This design was run with modified .lib files in place of the original ASAP7 PDK's. Gate delays, capacitances and power were changed (see the excerpt below), so these are not the results of the original ASAP7. The PDK's .lef, .gds and wire RC files are unchanged.

--- config.mk ---
export PLATFORM = asap7
export DESIGN_NAME = pingpong_merge
export DESIGN_NICKNAME = d
export VERILOG_FILES = /design/src/rtl/pingpong_merge.sv
export SDC_FILE = /design/constraint.sdc
export NUM_CORES = 2
export LEC_CHECK = 0
export ABC_CLOCK_PERIOD_IN_PS = 792
export BC_NLDM_LIB_FILES = /design/modified/asap7sc7p5t_AO_RVT_FF_nldm_211120.lib /design/modified/asap7sc7p5t_INVBUF_RVT_FF_nldm_220122.lib /design/modified/asap7sc7p5t_OA_RVT_FF_nldm_211120.lib /design/modified/asap7sc7p5t_SIMPLE_RVT_FF_nldm_211120.lib /design/modified/asap7sc7p5t_SEQ_RVT_FF_nldm_220123.lib
export BUFFER_PORTS_ARGS = -buffer_cell BUFx2_ASAP7_75t_R
export CAP_MARGIN = 10
export CORE_ASPECT_RATIO = 1.1
export CORE_UTILIZATION = 45
export CORNER = BC
export CTS_CLUSTER_DIAMETER = 40
export DETAILED_ROUTE_END_ITERATION = 10
export PLACE_DENSITY = 0.73
export SLEW_MARGIN = 25
export SYNTH_ARGS = -nofsm -noshare
export SYNTH_HDL_FRONTEND = slang
export SYNTH_SLANG_ARGS = --single-unit
--- constraint.sdc ---
# times in ps, capacitances in fF
create_clock -name clk -period 792 [get_ports clk]
set_clock_uncertainty 10 [all_clocks]
set_input_delay 158.4 -clock clk [delete_from_list [all_inputs] [get_ports clk]]
set_output_delay 158.4 -clock clk [all_outputs]
set_load 2 [all_outputs]
--- src/rtl/pingpong_merge.sv ---
// Ping-pong merge: buffers two AXI-Stream branches in private FIFOs and drains
// them alternately in fixed-size groups, regenerating tlast per packet.
module pingpong_merge #(
  parameter int DW          = 128,
  parameter int PP_GROUP    = 2,
  parameter int PACKET_SIZE = 2,
  parameter int FIFO_DEPTH  = 8
) (
  input  logic                        clk,
  input  logic                        resetn,

  input  logic [DW-1:0]               axis_in1_tdata,
  input  logic                        axis_in1_tvalid,
  output logic                        axis_in1_tready,

  input  logic [DW-1:0]               axis_in2_tdata,
  input  logic                        axis_in2_tvalid,
  output logic                        axis_in2_tready,

  output logic [DW-1:0]               axis_out_tdata,
  output logic                        axis_out_tvalid,
  input  logic                        axis_out_tready,
  output logic                        axis_out_tlast,

  output logic [$clog2(FIFO_DEPTH):0] fifo1_level,
  output logic [$clog2(FIFO_DEPTH):0] fifo2_level
);

  localparam int AW = $clog2(FIFO_DEPTH);
  localparam int LW = AW + 1;

  localparam logic [15:0] GROUP_LAST = 16'(PP_GROUP * PACKET_SIZE - 1);
  localparam logic [15:0] PKT_LAST   = 16'(PACKET_SIZE - 1);

  typedef enum logic {
    SRC1 = 1'b0,
    SRC2 = 1'b1
  } path_e;

  // Per-branch views; index 0 is branch 1, index 1 is branch 2.
  logic [1:0][DW-1:0] in_data;
  logic [1:0]         in_valid;
  logic [1:0]         in_ready;
  logic [1:0][DW-1:0] head;
  logic [1:0]         empty;
  logic [1:0][LW-1:0] level;
  logic [1:0]         pop;

  assign in_data  = {axis_in2_tdata, axis_in1_tdata};
  assign in_valid = {axis_in2_tvalid, axis_in1_tvalid};

  assign axis_in1_tready = in_ready[0];
  assign axis_in2_tready = in_ready[1];
  assign fifo1_level     = level[0];
  assign fifo2_level     = level[1];

  // ---------------------------------------------------------------------------
  // Input FIFOs. Level is kept separately from the pointers so full and empty
  // are unambiguous; ready depends on stored level only, so a same-cycle pop
  // never admits a write into a full FIFO.
  // ---------------------------------------------------------------------------
  for (genvar b = 0; b < 2; b++) begin : g_fifo
    logic [DW-1:0] mem_q [FIFO_DEPTH];
    logic [AW-1:0] wr_ptr_q, wr_ptr_d;
    logic [AW-1:0] rd_ptr_q, rd_ptr_d;
    logic [LW-1:0] level_q, level_d;
    logic          full;
    logic          push;

    assign full        = (level_q == LW'(FIFO_DEPTH));
    assign in_ready[b] = resetn && !full;
    assign push        = in_valid[b] && in_ready[b];
    assign empty[b]    = (level_q == '0);
    assign head[b]     = mem_q[rd_ptr_q];
    assign level[b]    = level_q;

    // NOTE: every always_comb output gets its default first, so no path leaves
    // it unassigned and no latch is inferred.
    always_comb begin
      wr_ptr_d = wr_ptr_q;
      rd_ptr_d = rd_ptr_q;
      level_d  = level_q;
      if (push)   wr_ptr_d = wr_ptr_q + AW'(1);
      if (pop[b]) rd_ptr_d = rd_ptr_q + AW'(1);
      case ({push, pop[b]})
        2'b10:   level_d = level_q + LW'(1);
        2'b01:   level_d = level_q - LW'(1);
        default: level_d = level_q;
      endcase
    end

    // NOTE: sequential state uses non-blocking assignments only; combinational
    // blocks use blocking ones.
    always_ff @(posedge clk) begin
      if (!resetn) begin
        wr_ptr_q <= '0;
        rd_ptr_q <= '0;
        level_q  <= '0;
      end else begin
        wr_ptr_q <= wr_ptr_d;
        rd_ptr_q <= rd_ptr_d;
        level_q  <= level_d;
      end
    end

    // NOTE: the storage array is deliberately not reset; the pointers and
    // level alone decide which entries are valid.
    always_ff @(posedge clk) begin
      if (push) mem_q[wr_ptr_q] <= in_data[b];
    end
  end

  // ---------------------------------------------------------------------------
  // Merge FSM: drain one full group from the selected branch, then toggle.
  // ---------------------------------------------------------------------------
  path_e       path_q, path_d;
  logic [15:0] beat_cnt_q, beat_cnt_d;
  logic [15:0] pkt_cnt_q, pkt_cnt_d;
  logic        sel;
  logic        out_fire;

  assign sel             = (path_q == SRC2);
  assign axis_out_tvalid = !empty[sel];
  assign axis_out_tdata  = head[sel];
  assign axis_out_tlast  = (pkt_cnt_q == PKT_LAST);
  assign out_fire        = axis_out_tvalid && axis_out_tready;

  // Only the selected FIFO is ever popped; a starved branch stalls the output.
  assign pop = out_fire ? (sel ? 2'b10 : 2'b01) : 2'b00;

  always_comb begin
    path_d     = path_q;
    beat_cnt_d = beat_cnt_q;
    pkt_cnt_d  = pkt_cnt_q;
    if (out_fire) begin
      if (beat_cnt_q == GROUP_LAST) begin
        beat_cnt_d = '0;
        path_d     = (path_q == SRC1) ? SRC2 : SRC1;
      end else begin
        beat_cnt_d = beat_cnt_q + 16'd1;
      end
      if (pkt_cnt_q == PKT_LAST) pkt_cnt_d = '0;
      else                       pkt_cnt_d = pkt_cnt_q + 16'd1;
    end
  end

  always_ff @(posedge clk) begin
    if (!resetn) begin
      path_q     <= SRC1;
      beat_cnt_q <= '0;
      pkt_cnt_q  <= '0;
    end else begin
      path_q     <= path_d;
      beat_cnt_q <= beat_cnt_d;
      pkt_cnt_q  <= pkt_cnt_d;
    end
  end

endmodule

--- asap7_excerpts/config.mk ---
# Excerpt of asap7/config.mk
# A value set with ?= is a default, which the design's own settings replace.
export DONT_USE_CELLS          = *x1p*_ASAP7* *xp*_ASAP7*
export DONT_USE_CELLS          += SDF* ICG*
export MIN_ROUTING_LAYER       ?= M2
export MIN_CLK_ROUTING_LAYER   ?= M4
export MAX_ROUTING_LAYER       ?= M7
--- asap7_excerpts/tech.lef ---
# Excerpt of asap7/lef/asap7_tech_1x_201209.lef
LAYER M1
  TYPE ROUTING ;
  DIRECTION VERTICAL ;
  PITCH 0.036 ;
  WIDTH 0.018 ;
END M1
LAYER M2
  TYPE ROUTING ;
  DIRECTION HORIZONTAL ;
  WIDTH 0.018 ;
  PITCH 0.045 0.036 ;
END M2
LAYER M3
  TYPE ROUTING ;
  DIRECTION VERTICAL ;
  PITCH 0.036 ;
  WIDTH 0.018 ;
END M3
LAYER M4
  TYPE ROUTING ;
  DIRECTION HORIZONTAL ;
  PITCH 0.048 ;
  WIDTH 0.024 ;
END M4
LAYER M5
  TYPE ROUTING ;
  DIRECTION VERTICAL ;
  PITCH 0.048 ;
  WIDTH 0.024 ;
END M5
LAYER M6
  TYPE ROUTING ;
  DIRECTION HORIZONTAL ;
  PITCH 0.064 ;
  WIDTH 0.032 ;
END M6
LAYER M7
  TYPE ROUTING ;
  DIRECTION VERTICAL ;
  PITCH 0.064 ;
  WIDTH 0.032 ;
  TYPE ROUTING ;
  DIRECTION VERTICAL ;
END M7
# Excerpt of asap7/lef/asap7sc7p5t_28_R_1x_220121a.lef
SITE asap7sc7p5t
  CLASS CORE ;
  SIZE 0.054 BY 0.270 ;
END asap7sc7p5t
--- asap7_excerpts/setRC.tcl ---
# Excerpt of asap7/setRC.tcl
# Resistance in kohm and capacitance in fF, per um of wire. Final timing uses extracted values instead.
set_layer_rc -layer M2 -resistance 4.62311E-02 -capacitance 1.84542E-01
set_layer_rc -layer M3 -resistance 3.63251E-02 -capacitance 1.53955E-01
set_layer_rc -layer M4 -resistance 2.03083E-02 -capacitance 1.89434E-01
set_layer_rc -layer M5 -resistance 1.93005E-02 -capacitance 1.71593E-01
set_layer_rc -layer M6 -resistance 1.18619E-02 -capacitance 1.76146E-01
set_layer_rc -layer M7 -resistance 1.25311E-02 -capacitance 1.47030E-01
set_wire_rc -signal -resistance 3.23151E-02 -capacitance 1.73323E-01
set_wire_rc -clock -resistance 5.13971E-02 -capacitance 1.44549E-01
--- asap7_excerpts/modified/cells.lib ---
/* modified .lib (not the original values) */
/* Excerpt of the modified library that the flow read. Cells: for some kinds of gate, the type with
   the most instances after synthesis. Some cells of the worst setup path after synthesis are
   included. Delay tables are given for some arcs of that path, cut to the rows and columns near its
   slews and loads. Where several tables fit an arc's edges, the slowest sets its delay; tables that
   set no delay on this path are left out. The other tables are samples, cut to their first index
   points. All files have the units and conditions of the first. Other cells, attributes and tables
   are omitted. */
/* /design/modified/asap7sc7p5t_AO_RVT_FF_nldm_211120.lib (modified) */
library (asap7sc7p5t_AO_RVT_FF_nldm_211120) {
  delay_model : table_lookup;
  capacitive_load_unit (1,ff);
  leakage_power_unit : "1pW";
  time_unit : "1ps";
  voltage_unit : "1V";
  nom_voltage : 0.77;
  lu_table_template (delay_template_7x7_x1) {
    variable_1 : input_net_transition;
    variable_2 : total_output_net_capacitance;
  }
  power_lut_template (power_template_7x7_x1) {
    variable_1 : input_transition_time;
    variable_2 : total_output_net_capacitance;
  }
  cell (AO21x1_ASAP7_75t_R) {
    area : 0.08748;
    leakage_power () {
      value : 136.145;
    }
    pin (Y) {
      direction : output;
      function : "(A1 * A2) + (B)";
      timing () {
        related_pin : "A2";
        timing_sense : positive_unate;
        timing_type : combinational;
        cell_fall (delay_template_7x7_x1) {
          index_1 ("5, 10, 20");
          index_2 ("0.72, 1.44, 2.88");
          values ( \
            "18.2527, 21.183, 26.2782", \
            "20.108, 23.0271, 28.1061", \
            "23.6127, 26.5727, 31.695" \
          );
        }
      }
      timing () {
        related_pin : "B";
        timing_sense : positive_unate;
        timing_type : combinational;
        when : "(!A1 * A2)";
        cell_fall (delay_template_7x7_x1) {
          index_1 ("10, 20, 40");
          index_2 ("0.72, 1.44");
          values ( \
            "21.7359, 24.6853", \
            "24.5556, 27.5342", \
            "28.9096, 32.002" \
          );
        }
      }
      internal_power () {
        related_pin : "B";
        when : "(!A1 * !A2)";
        rise_power (power_template_7x7_x1) {
          index_1 ("5, 10, 20");
          index_2 ("0.72, 1.44, 2.88");
          values ( \
            "0.132037, 0.138248, 0.143635", \
            "0.125697, 0.130808, 0.136384", \
            "0.121985, 0.126618, 0.132506" \
          );
        }
      }
    }
    pin (A1) {
      direction : input;
      capacitance : 0.613808;
      rise_capacitance : 0.613808;
      fall_capacitance : 0.605481;
    }
    pin (A2) {
      direction : input;
      capacitance : 0.627831;
      rise_capacitance : 0.627831;
      fall_capacitance : 0.627661;
    }
    pin (B) {
      direction : input;
      capacitance : 0.628118;
      rise_capacitance : 0.62055;
      fall_capacitance : 0.628118;
    }
  }
}
/* /design/modified/asap7sc7p5t_INVBUF_RVT_FF_nldm_220122.lib (modified) */
library (asap7sc7p5t_INVBUF_RVT_FF_nldm_211120) {
  lu_table_template (delay_template_7x7_x1) {
    variable_1 : input_net_transition;
    variable_2 : total_output_net_capacitance;
  }
  cell (BUFx2_ASAP7_75t_R) {
    area : 0.0729;
    leakage_power () {
      value : 115.682;
    }
    pin (Y) {
      direction : output;
      function : "A";
      timing () {
        related_pin : "A";
        timing_sense : positive_unate;
        timing_type : combinational;
        cell_rise (delay_template_7x7_x1) {
          index_1 ("20, 40");
          index_2 ("5.76, 11.52, 23.04, 46.08");
          values ( \
            "37.3545, 49.6889, 73.9547, 122.267", \
            "43.3922, 55.8443, 80.1207, 128.425" \
          );
        }
      }
    }
    pin (A) {
      direction : input;
      capacitance : 0.68091;
      rise_capacitance : 0.68091;
      fall_capacitance : 0.680513;
    }
  }
  cell (BUFx3_ASAP7_75t_R) {
    area : 0.08748;
    pin (Y) {
      direction : output;
      function : "A";
      timing () {
        related_pin : "A";
        timing_sense : positive_unate;
        timing_type : combinational;
        cell_rise (delay_template_7x7_x1) {
          index_1 ("10, 20, 40");
          index_2 ("1.44, 2.88, 5.76, 11.52");
          values ( \
            "20.8732, 23.4964, 28.0864, 36.5247", \
            "25.1625, 27.8171, 32.4271, 40.797", \
            "30.8412, 33.5943, 38.2562, 46.7729" \
          );
        }
      }
    }
    pin (A) {
      direction : input;
      capacitance : 0.818345;
      rise_capacitance : 0.818172;
      fall_capacitance : 0.818345;
    }
  }
  cell (INVx1_ASAP7_75t_R) {
    area : 0.04374;
    leakage_power () {
      value : 57.4045;
    }
    pin (Y) {
      direction : output;
      function : "!A";
      timing () {
        related_pin : "A";
        timing_sense : negative_unate;
        timing_type : combinational;
        cell_rise (delay_template_7x7_x1) {
          index_1 ("5, 10, 20");
          index_2 ("0.72, 1.44, 2.88");
          values ( \
            "5.61139, 7.74504, 11.9231", \
            "7.20825, 9.56193, 13.7211", \
            "9.46811, 12.5945, 17.521" \
          );
        }
      }
    }
    pin (A) {
      direction : input;
      capacitance : 0.888831;
      rise_capacitance : 0.888781;
      fall_capacitance : 0.888831;
    }
  }
}
/* /design/modified/asap7sc7p5t_OA_RVT_FF_nldm_211120.lib (modified) */
library (asap7sc7p5t_OA_RVT_FF_nldm_211120) {
  lu_table_template (delay_template_7x7_x1) {
    variable_1 : input_net_transition;
    variable_2 : total_output_net_capacitance;
  }
  cell (OA211x2_ASAP7_75t_R) {
    area : 0.11664;
    leakage_power () {
      value : 181.285;
    }
    pin (Y) {
      direction : output;
      function : "(A1 * B * C) + (A2 * B * C)";
      timing () {
        related_pin : "A1";
        timing_sense : positive_unate;
        timing_type : combinational;
        cell_rise (delay_template_7x7_x1) {
          index_1 ("5, 10, 20");
          index_2 ("1.44, 2.88");
          values ( \
            "26.1347, 30.0287", \
            "28.0512, 31.8161", \
            "31.7413, 35.5976" \
          );
        }
      }
    }
    pin (A1) {
      direction : input;
      capacitance : 0.546578;
      rise_capacitance : 0.542005;
      fall_capacitance : 0.546578;
    }
    pin (A2) {
      direction : input;
      capacitance : 0.576123;
      rise_capacitance : 0.575768;
      fall_capacitance : 0.576123;
    }
    pin (B) {
      direction : input;
      capacitance : 0.441387;
      rise_capacitance : 0.441387;
      fall_capacitance : 0.434594;
    }
    pin (C) {
      direction : input;
      capacitance : 0.451734;
      rise_capacitance : 0.451734;
      fall_capacitance : 0.443533;
    }
  }
}
/* /design/modified/asap7sc7p5t_SIMPLE_RVT_FF_nldm_211120.lib (modified) */
library (asap7sc7p5t_SIMPLE_RVT_FF_nldm_250407) {
  lu_table_template (delay_template_7x7) {
    variable_1 : input_net_transition;
    variable_2 : total_output_net_capacitance;
  }
  power_lut_template (power_template_7x7) {
    variable_1 : input_transition_time;
    variable_2 : total_output_net_capacitance;
  }
  cell (AND3x1_ASAP7_75t_R) {
    area : 0.08748;
    cell_leakage_power : 117.358;
    leakage_power () {
      value : 117.358;
    }
    pin (Y) {
      direction : output;
      function : "(A * B * C)";
      timing () {
        related_pin : "A";
        timing_sense : positive_unate;
        timing_type : combinational;
        cell_rise (delay_template_7x7) {
          index_1 ("5, 10");
          index_2 ("0.72, 1.44");
          values ( \
            "25.0137, 29.079", \
            "27.0078, 31.0506" \
          );
        }
      }
    }
    pin (A) {
      direction : input;
      capacitance : 0.901584;
      rise_capacitance : 0.900342;
      fall_capacitance : 0.901584;
    }
    pin (B) {
      direction : input;
      capacitance : 0.845177;
      rise_capacitance : 0.845177;
      fall_capacitance : 0.829761;
    }
    pin (C) {
      direction : input;
      capacitance : 0.890675;
      rise_capacitance : 0.890675;
      fall_capacitance : 0.8742;
    }
  }
  cell (FAx1_ASAP7_75t_R) {
    area : 0.20412;
    cell_leakage_power : 181.788;
    leakage_power () {
      value : 181.788;
    }
    pin (CON) {
      direction : output;
      function : "(!A * !B) + (!A * !CI) + (!B * !CI)";
      timing () {
        related_pin : "A";
        timing_sense : negative_unate;
        timing_type : combinational;
        cell_rise (delay_template_7x7) {
          index_1 ("5, 10, 20");
          index_2 ("0.72, 1.44, 2.88");
          values ( \
            "22.8951, 29.0564, 41.2434", \
            "25.1027, 31.2846, 43.5078", \
            "29.1408, 35.3224, 47.5764" \
          );
        }
      }
    }
    pin (SN) {
      direction : output;
      function : "(A * B * !CI) + (A * !B * CI) + (!A * B * CI) + (!A * !B * !CI)";
    }
    pin (A) {
      direction : input;
      capacitance : 2.41107;
      rise_capacitance : 2.41107;
      fall_capacitance : 2.40885;
    }
    pin (B) {
      direction : input;
      capacitance : 2.64554;
      rise_capacitance : 2.64168;
      fall_capacitance : 2.64554;
    }
    pin (CI) {
      direction : input;
      capacitance : 1.94852;
      rise_capacitance : 1.94587;
      fall_capacitance : 1.94852;
    }
  }
  cell (NAND2x1_ASAP7_75t_R) {
    area : 0.08748;
    cell_leakage_power : 64.2601;
    leakage_power () {
      value : 64.2601;
    }
    pin (Y) {
      direction : output;
      function : "(!A) + (!B)";
      timing () {
        related_pin : "A";
        timing_sense : negative_unate;
        timing_type : combinational;
        cell_rise (delay_template_7x7) {
          index_1 ("5, 10, 20");
          index_2 ("0.72, 1.44, 2.88");
          values ( \
            "12.0202, 15.1237, 21.1564", \
            "14.5607, 17.6827, 23.7565", \
            "19.0562, 22.7709, 29.0842" \
          );
        }
      }
    }
    pin (A) {
      direction : input;
      capacitance : 1.21925;
      rise_capacitance : 1.21925;
      fall_capacitance : 1.1812;
    }
    pin (B) {
      direction : input;
      capacitance : 1.22102;
      rise_capacitance : 1.2192;
      fall_capacitance : 1.22102;
    }
  }
  cell (NOR2x1_ASAP7_75t_R) {
    area : 0.08748;
    cell_leakage_power : 60.0935;
    leakage_power () {
      value : 60.0935;
    }
    pin (Y) {
      direction : output;
      function : "(!A * !B)";
      timing () {
        related_pin : "B";
        timing_sense : negative_unate;
        timing_type : combinational;
        cell_fall (delay_template_7x7) {
          index_1 ("40, 80");
          index_2 ("0.72, 1.44");
          values ( \
            "14.3399, 18.7268", \
            "18.275, 24.0468" \
          );
        }
      }
      internal_power () {
        related_pin : "B";
        rise_power (power_template_7x7) {
          index_1 ("5, 10");
          index_2 ("0.72, 1.44, 2.88");
          values ( \
            "0.390461, 0.399484, 0.406742", \
            "0.380428, 0.387911, 0.397773" \
          );
        }
      }
    }
    pin (A) {
      direction : input;
      capacitance : 1.37269;
      rise_capacitance : 1.32647;
      fall_capacitance : 1.37269;
    }
    pin (B) {
      direction : input;
      capacitance : 1.39128;
      rise_capacitance : 1.39128;
      fall_capacitance : 1.38881;
    }
  }
  cell (OR3x1_ASAP7_75t_R) {
    area : 0.08748;
    cell_leakage_power : 116.491;
    leakage_power () {
      value : 116.491;
    }
    pin (Y) {
      direction : output;
      function : "(A) + (B) + (C)";
      timing () {
        related_pin : "A";
        timing_sense : positive_unate;
        timing_type : combinational;
        cell_rise (delay_template_7x7) {
          index_1 ("5, 10, 20");
          index_2 ("0.72, 1.44, 2.88");
          values ( \
            "14.6787, 17.7372, 23.4697", \
            "16.7465, 19.8088, 25.5524", \
            "19.571, 22.6774, 28.4996" \
          );
        }
      }
    }
    pin (A) {
      direction : input;
      capacitance : 0.692917;
      rise_capacitance : 0.692917;
      fall_capacitance : 0.691615;
    }
    pin (B) {
      direction : input;
      capacitance : 0.649978;
      rise_capacitance : 0.637548;
      fall_capacitance : 0.649978;
    }
    pin (C) {
      direction : input;
      capacitance : 0.685044;
      rise_capacitance : 0.671153;
      fall_capacitance : 0.685044;
    }
  }
  cell (XNOR2x2_ASAP7_75t_R) {
    area : 0.16038;
    cell_leakage_power : 168.258;
    leakage_power () {
      value : 168.258;
    }
    pin (Y) {
      direction : output;
      function : "(A * B) + (!A * !B)";
      timing () {
        related_pin : "A";
        timing_sense : non_unate;
        timing_type : combinational;
        cell_rise (delay_template_7x7) {
          index_1 ("5, 10, 20");
          index_2 ("1.44, 2.88, 5.76");
          values ( \
            "31.1029, 34.504, 40.6103", \
            "32.8361, 36.2452, 42.3453", \
            "35.8693, 39.2742, 45.39" \
          );
        }
      }
    }
    pin (A) {
      direction : input;
      capacitance : 1.27704;
      rise_capacitance : 1.26948;
      fall_capacitance : 1.27704;
    }
    pin (B) {
      direction : input;
      capacitance : 1.19692;
      rise_capacitance : 1.19692;
      fall_capacitance : 1.0835;
    }
  }
}
/* /design/modified/asap7sc7p5t_SEQ_RVT_FF_nldm_220123.lib (modified) */
library (asap7sc7p5t_SEQ_RVT_FF_nldm_220123) {
  lu_table_template (delay_template_7x7) {
    variable_1 : input_net_transition;
    variable_2 : total_output_net_capacitance;
  }
  power_lut_template (passive_power_template_7x1) {
    variable_1 : input_transition_time;
  }
  cell (DFFHQNx1_ASAP7_75t_R) {
    area : 0.2916;
    leakage_power () {
      value : 129.6;
    }
    pin (QN) {
      direction : output;
      function : "IQN";
      timing () {
        related_pin : "CLK";
        timing_sense : non_unate;
        timing_type : rising_edge;
        cell_rise (delay_template_7x7) {
          index_1 ("5, 10");
          index_2 ("0.72, 1.44");
          values ( \
            "32.7423, 35.9736", \
            "34.268, 37.4607" \
          );
        }
      }
    }
    pin (CLK) {
      direction : input;
      capacitance : 0.595091;
      rise_capacitance : 0.589892;
      fall_capacitance : 0.595091;
      internal_power () {
        when : "(!D * !QN)";
        fall_power (passive_power_template_7x1) {
          index_1 ("5, 10, 20");
          values ( \
            "0.569352, 0.564756, 0.560666" \
          );
        }
      }
    }
    pin (D) {
      direction : input;
      capacitance : 0.708339;
      rise_capacitance : 0.708339;
      fall_capacitance : 0.705952;
    }
    ff (IQN,IQNN) {
      clocked_on : "CLK";
      next_state : "!D";
    }
  }
}
# results with the modified .lib
=== The excerpt's cells in the synthesized netlist ===
{| class="wikitable"
|+ Cells by type
! cell !! number !! total area (um2)
|-
| AO21x1 || 2173 || 190.094
|-
| DFFHQNx1 || 2107 || 614.401
|-
| NOR2x1 || 1796 || 157.114
|-
| NAND2x1 || 1292 || 113.024
|-
| INVx1 || 1055 || 46.146
|-
| OA211x2 || 905 || 105.559
|-
| BUFx2 || 596 || 43.448
|-
| OR3x1 || 275 || 24.057
|-
| AND3x1 || 157 || 13.734
|-
| BUFx3 || 151 || 13.209
|-
| XNOR2x2 || 13 || 2.085
|-
| FAx1 || 2 || 0.408
|-
| types not in the excerpt (20) || 786 || 88.559
|-
| all cells || 11308 || 1411.840
|}

=== Worst setup path after synthesis, arc by arc ===
OpenSTA, ideal clock, no wires.

* Path type: reg2out
* Launch clock arrival: 0.0 ps

{| class="wikitable"
|+ Arc by arc
! cell !! arc !! edges !! input transition (ps) !! load (fF) !! cell delay (ps) !! output arrival (ps)
|-
| DFFHQNx1 || CLK -> QN || rise -> rise || 0.0 || 0.82 || 31.7 || 31.7
|-
| BUFx3 || A -> Y || rise -> rise || 12.9 || 4.90 || 28.0 || 59.6
|-
| BUFx3 || A -> Y || rise -> rise || 20.8 || 6.81 || 34.2 || 93.8
|-
| BUFx2 || A -> Y || rise -> rise || 26.9 || 6.95 || 42.0 || 135.8
|-
| BUFx2 || A -> Y || rise -> rise || 37.8 || 13.91 || 60.2 || 196.0
|-
| NOR2x1 || B -> Y || rise -> fall || 70.5 || 0.63 || 16.6 || 212.7
|-
| AO21x1 || B -> Y || fall -> fall || 20.6 || 0.63 || 24.3 || 237.0
|-
| AO21x1 || A2 -> Y || fall -> fall || 9.9 || 0.63 || 19.7 || 256.7
|-
| AO21x1 || A2 -> Y || fall -> fall || 9.9 || 0.63 || 19.7 || 276.4
|-
| AO21x1 || A2 -> Y || fall -> fall || 9.9 || 2.00 || 25.0 || 301.4
|}

* Arrival time: 301.4 ps
* Data required time: 623.6 ps
* Setup slack: 322.2 ps

# results with the modified .lib
==> results by group <==
Cells and area
  – Fin cells: roughly 12,000
  – Share of layout cells above drive strength 1: 20.92%
  – Most common cell after layout, fill and taps aside: AO21x1
  – Design area: roughly 0.0015 mm^2
  – Nets: between 10,000 and 15,000
  – Multi-input gate area: between 600 and 700 um^2
  – Sequential standard cell area: 614.6 um^2
  – Antenna Cells: 0
  – Area growth syn-to-layout: 4.118%
  – Most frequent cells in the layout: 2,173 x AO21x1, 2,100 x DFFHQNx1, 1,796 x NOR2x1, 1,292 x NAND2x1, 1,050 x INVx1
  – Number of fill cells: around 14,000
  – Util after Layout: 47.03%

Yosys
  – Synth cell types: 32
  – Mapped cell area: ~0.0014 mm^2
  – Seq/Total Area, Yosys: approximately 44%
  – Syn. warnings: 1
  – Area contributors post-synth: DFFHQNx1 44%, AO21x1 13%, NOR2x1 11%, NAND2x1 8.0%, OA211x2 7.5%
  – Post-Syn Instances: roughly 11,000
  – Synth area leader: DFFHQNx1
  – Mapped Nets: ~12,000
  – Post-synth top area share: 43.52%
  – Syn_area_per_cell: between 0.1 and 0.15 um^2
  – Seq cells post-synth: approximately 2,100

Floorplanning
  – # IOs: about 400
  – Die Footprint: 0.003366 mm^2
  – Core area: roughly 0.0031 mm^2
  – Cell row count: 217
  – Horiz. Die Dim: 55.41 um
  – Die Height: 60.75 um
  – Initial Utilization: a little under half

Timing
  – Slew Viols, Final: 0
  – Setup TNS Final: 0 ps
  – Period utilisation layout: just under 100%
  – Fin. Hold Viols: 0
  – Worst Tran Pin Value: roughly 250 ps
  – Normalized max-slew margin: 23.31%
  – Max Clk Rate: roughly 1300 MHz
  – RSZ-0062 raised after global routing: false
  – Final min period: 784.1 ps
  – Final setup viols: 0

Setup path
  – Slowest cell on the critical path: OA211x2
  – Crit path capture type: output pin
  – Req. time, crit path: between 600 and 700 ps
  – Reg-to-Reg Start: path_q
  – Crit path max fanout: 60
  – Most used cell, CP: BUFx24
  – R2r endpoint: fifo1_level[2]
  – FF-to-FF setup slack: 263 ps
  – Slowest stage delay, CP: 79 ps
  – CP Cell Sequence: BUFx12f, BUFx24, BUFx24, OA211x2, OR3x1, AND3x1, AO21x1, BUFx2
  – Reg2Reg Depth: 8
  – Worst Setup Path Type: flip-flop to output pin
  – CP arrival: approximately 600 ps
  – Startpoint types: flip-flop

Power and ir drop
  – P_leak: around 1200 nW
  – VDD IR max: roughly 0.0040 V
  – Pwr Total: approximately 0.011 W
  – Pwr dens: about 7600 mW/mm^2

Route
  – Antenna-violating nets left: 0
  – Drt drc: 0
  – Vias per inst: between 7 and 8
  – Final wirelength: ~33 mm
  – 1st-iter DRT viols: 2,387
  – Detailed Routing Iterations Pass 1: 4
  – WL/cell: approximately 2.8 um
  – Vias: ~95,000

Placed design
  – Placed cells: about 12,000
  – DP Area: roughly 0.0014 mm^2
  – I/O Buffers: 400
  – DP HPWL: 21.95 mm
  – Gpl congestion: 0.5916

Run status
  – Status: finished clean

Hold path
  – Worst Hold Depth: 2
  – WHS Endpoint: g_fifo[1].mem_q[1][10]
  – HP Class: input port to flip-flop
  – HP Start: axis_in2_tdata[10]

Clock tree
  – CTS tree: done
  – H-tree depth: 3
  – Cts bufs inserted: between 90 and 100
  – Max Buffers Root-to-Sink: 3
  – Hold-fix buffers, CTS: 0
  – Root buf cell: BUFx16f
  – Clock-pin slew on the worst setup and hold paths: around 28 ps
  – CTS sink cnt: approximately 2,100
  – Latest clock arrival within the worst-skew pair: approximately 150 ps

Global route
  – First-pass GRT wire length: between 40 and 50 mm
  – Vias in the first global route: 84,890
  – GRT overflow: 0
  – Largest net degree at the start of global routing: around 130
  – Global Route Usage Sum: 11.42%

Flow run
  – Maxcap violations: 0
[stage by stage]
step / hold WS (ps) / setup WS, ps
2_1_floorplan: 32.27 / 322.2
3_3_place_gp: 33.86 / 164.9
3_5_place_dp: 34.33 / 165.3
4_1_cts: 5.485 / 0.5536
5_1_grt: 22.93 / 4.113
6_report: 33.52 / 7.879
[Yosys cell counts]
cell type,count
AND3x1,157
NAND3x1,3
BUFx4f,4
NAND2x1,1292
AND4x2,4
AO31x2,1
AOI21x1,5
OA211x2,905
OR4x1,16
XOR2x2,12
OR3x1,275
OAI21x1,14
AND5x1,2
NOR2x1,1796
FAx1,2
OR2x2,8
XNOR2x2,13
AND3x2,1
BUFx6f,128
OA21x2,522
INVx1,1055
NAND3x2,1
DFFHQNx1,2107
AO21x1,2173
OR5x1,9
BUFx2,596
AND4x1,13
AO21x2,6
AND2x2,27
BUFx12f,9
NOR3x1,1
BUFx3,151
[flip-flops by register name, indices dropped and copies added (netlist names), named ones only]
name and count:
g_fifo.mem_q 2048, beat_cnt_q 16, pkt_cnt_q 16, g_fifo.rd_ptr_q 6, g_fifo.wr_ptr_q 6, fifo1_level 4
fifo2_level 4, path_q 1
[metal layers]
layer / vias up / track usage [%] / routed length (um)
M1: 36850 / - / -
M2: 52470 / 25.50 / 11890
M3: 5332 / 23.53 / 16160
M4: 418 / 3.843 / 4113
M5: 6 / 2.817 / 1261
M6: 0 / 0 / 1
M7: - / 0 / 0
[cells by family after synthesis]
logic type	synth area share, %
flip-flops	43.52
XOR/XNOR	0.2840
buffers and inverters	8.804
AND/OR/NAND/NOR	22.43
adder cells (fa/ha/maj)	0.02892
AO/OA/AOI/OAI	24.93
[where the power goes]
| part | switching (W) | leakage, nW | internal (W) | total, W |
|---|---|---|---|---|
| logic | 0.00175 | 889 | 0.00173 | 0.00349 |
| registers | 0.000612 | 248 | 0.00394 | 0.00456 |
| clock network | 0.00161 | 73.5 | 0.00145 | 0.00306 |
[worst max-delay path: cells and delay by family (launching register included)]
family	cells	cell delay (ps)
and+or+nand+nor	2	67
buffers and inverters	4	164
DFF	1	69
AOI/OAI and AO/OA	2	105
[how the worst max path moves through the flow]
| stage | to | startpoint | depth (start not counted) | slack [ps] |
|---|---|---|---|---|
| 6_report | axis_out_tdata[53] | flip-flop | 8 | 8 |
| 5_1_grt | axis_out_tdata[53] | flip-flop | 8 | 4 |
| 4_1_cts | axis_out_tdata[87] | flip-flop | 7 | 0.6 |
| 3_5_place_dp | axis_out_tdata[74] | flip-flop | 6 | 165 |
| 3_3_place_gp | axis_out_tdata[87] | flip-flop | 7 | 165 |
| 2_1_floorplan | axis_out_tdata[74] | flip-flop | 9 | 322 |
[repair_timing]
action | in CTS | in global routing
gates resized for setup | 5 | 2
endpoints found under the setup margin | 30 | 82
endpoints found under the hold margin | 0 | 0
setup buffers | 1 | 6
pin swaps | 0 | 2
gates cloned | 0 | 0
[area by class of cell]
| class | count | share of cell area, % |
|---|---|---|
| clock buffer | 140 | 3.441 |
| sequential | 2107 | 41.81 |
| clock inverter | 40 | 0.3085 |
| inverter | 1055 | 3.156 |
| tap | 653 | 1.295 |
| timing repair buffer | 650 | 4.164 |
| multi-input combinational | 7258 | 45.83 |
(Power assumes the default switching activity.)
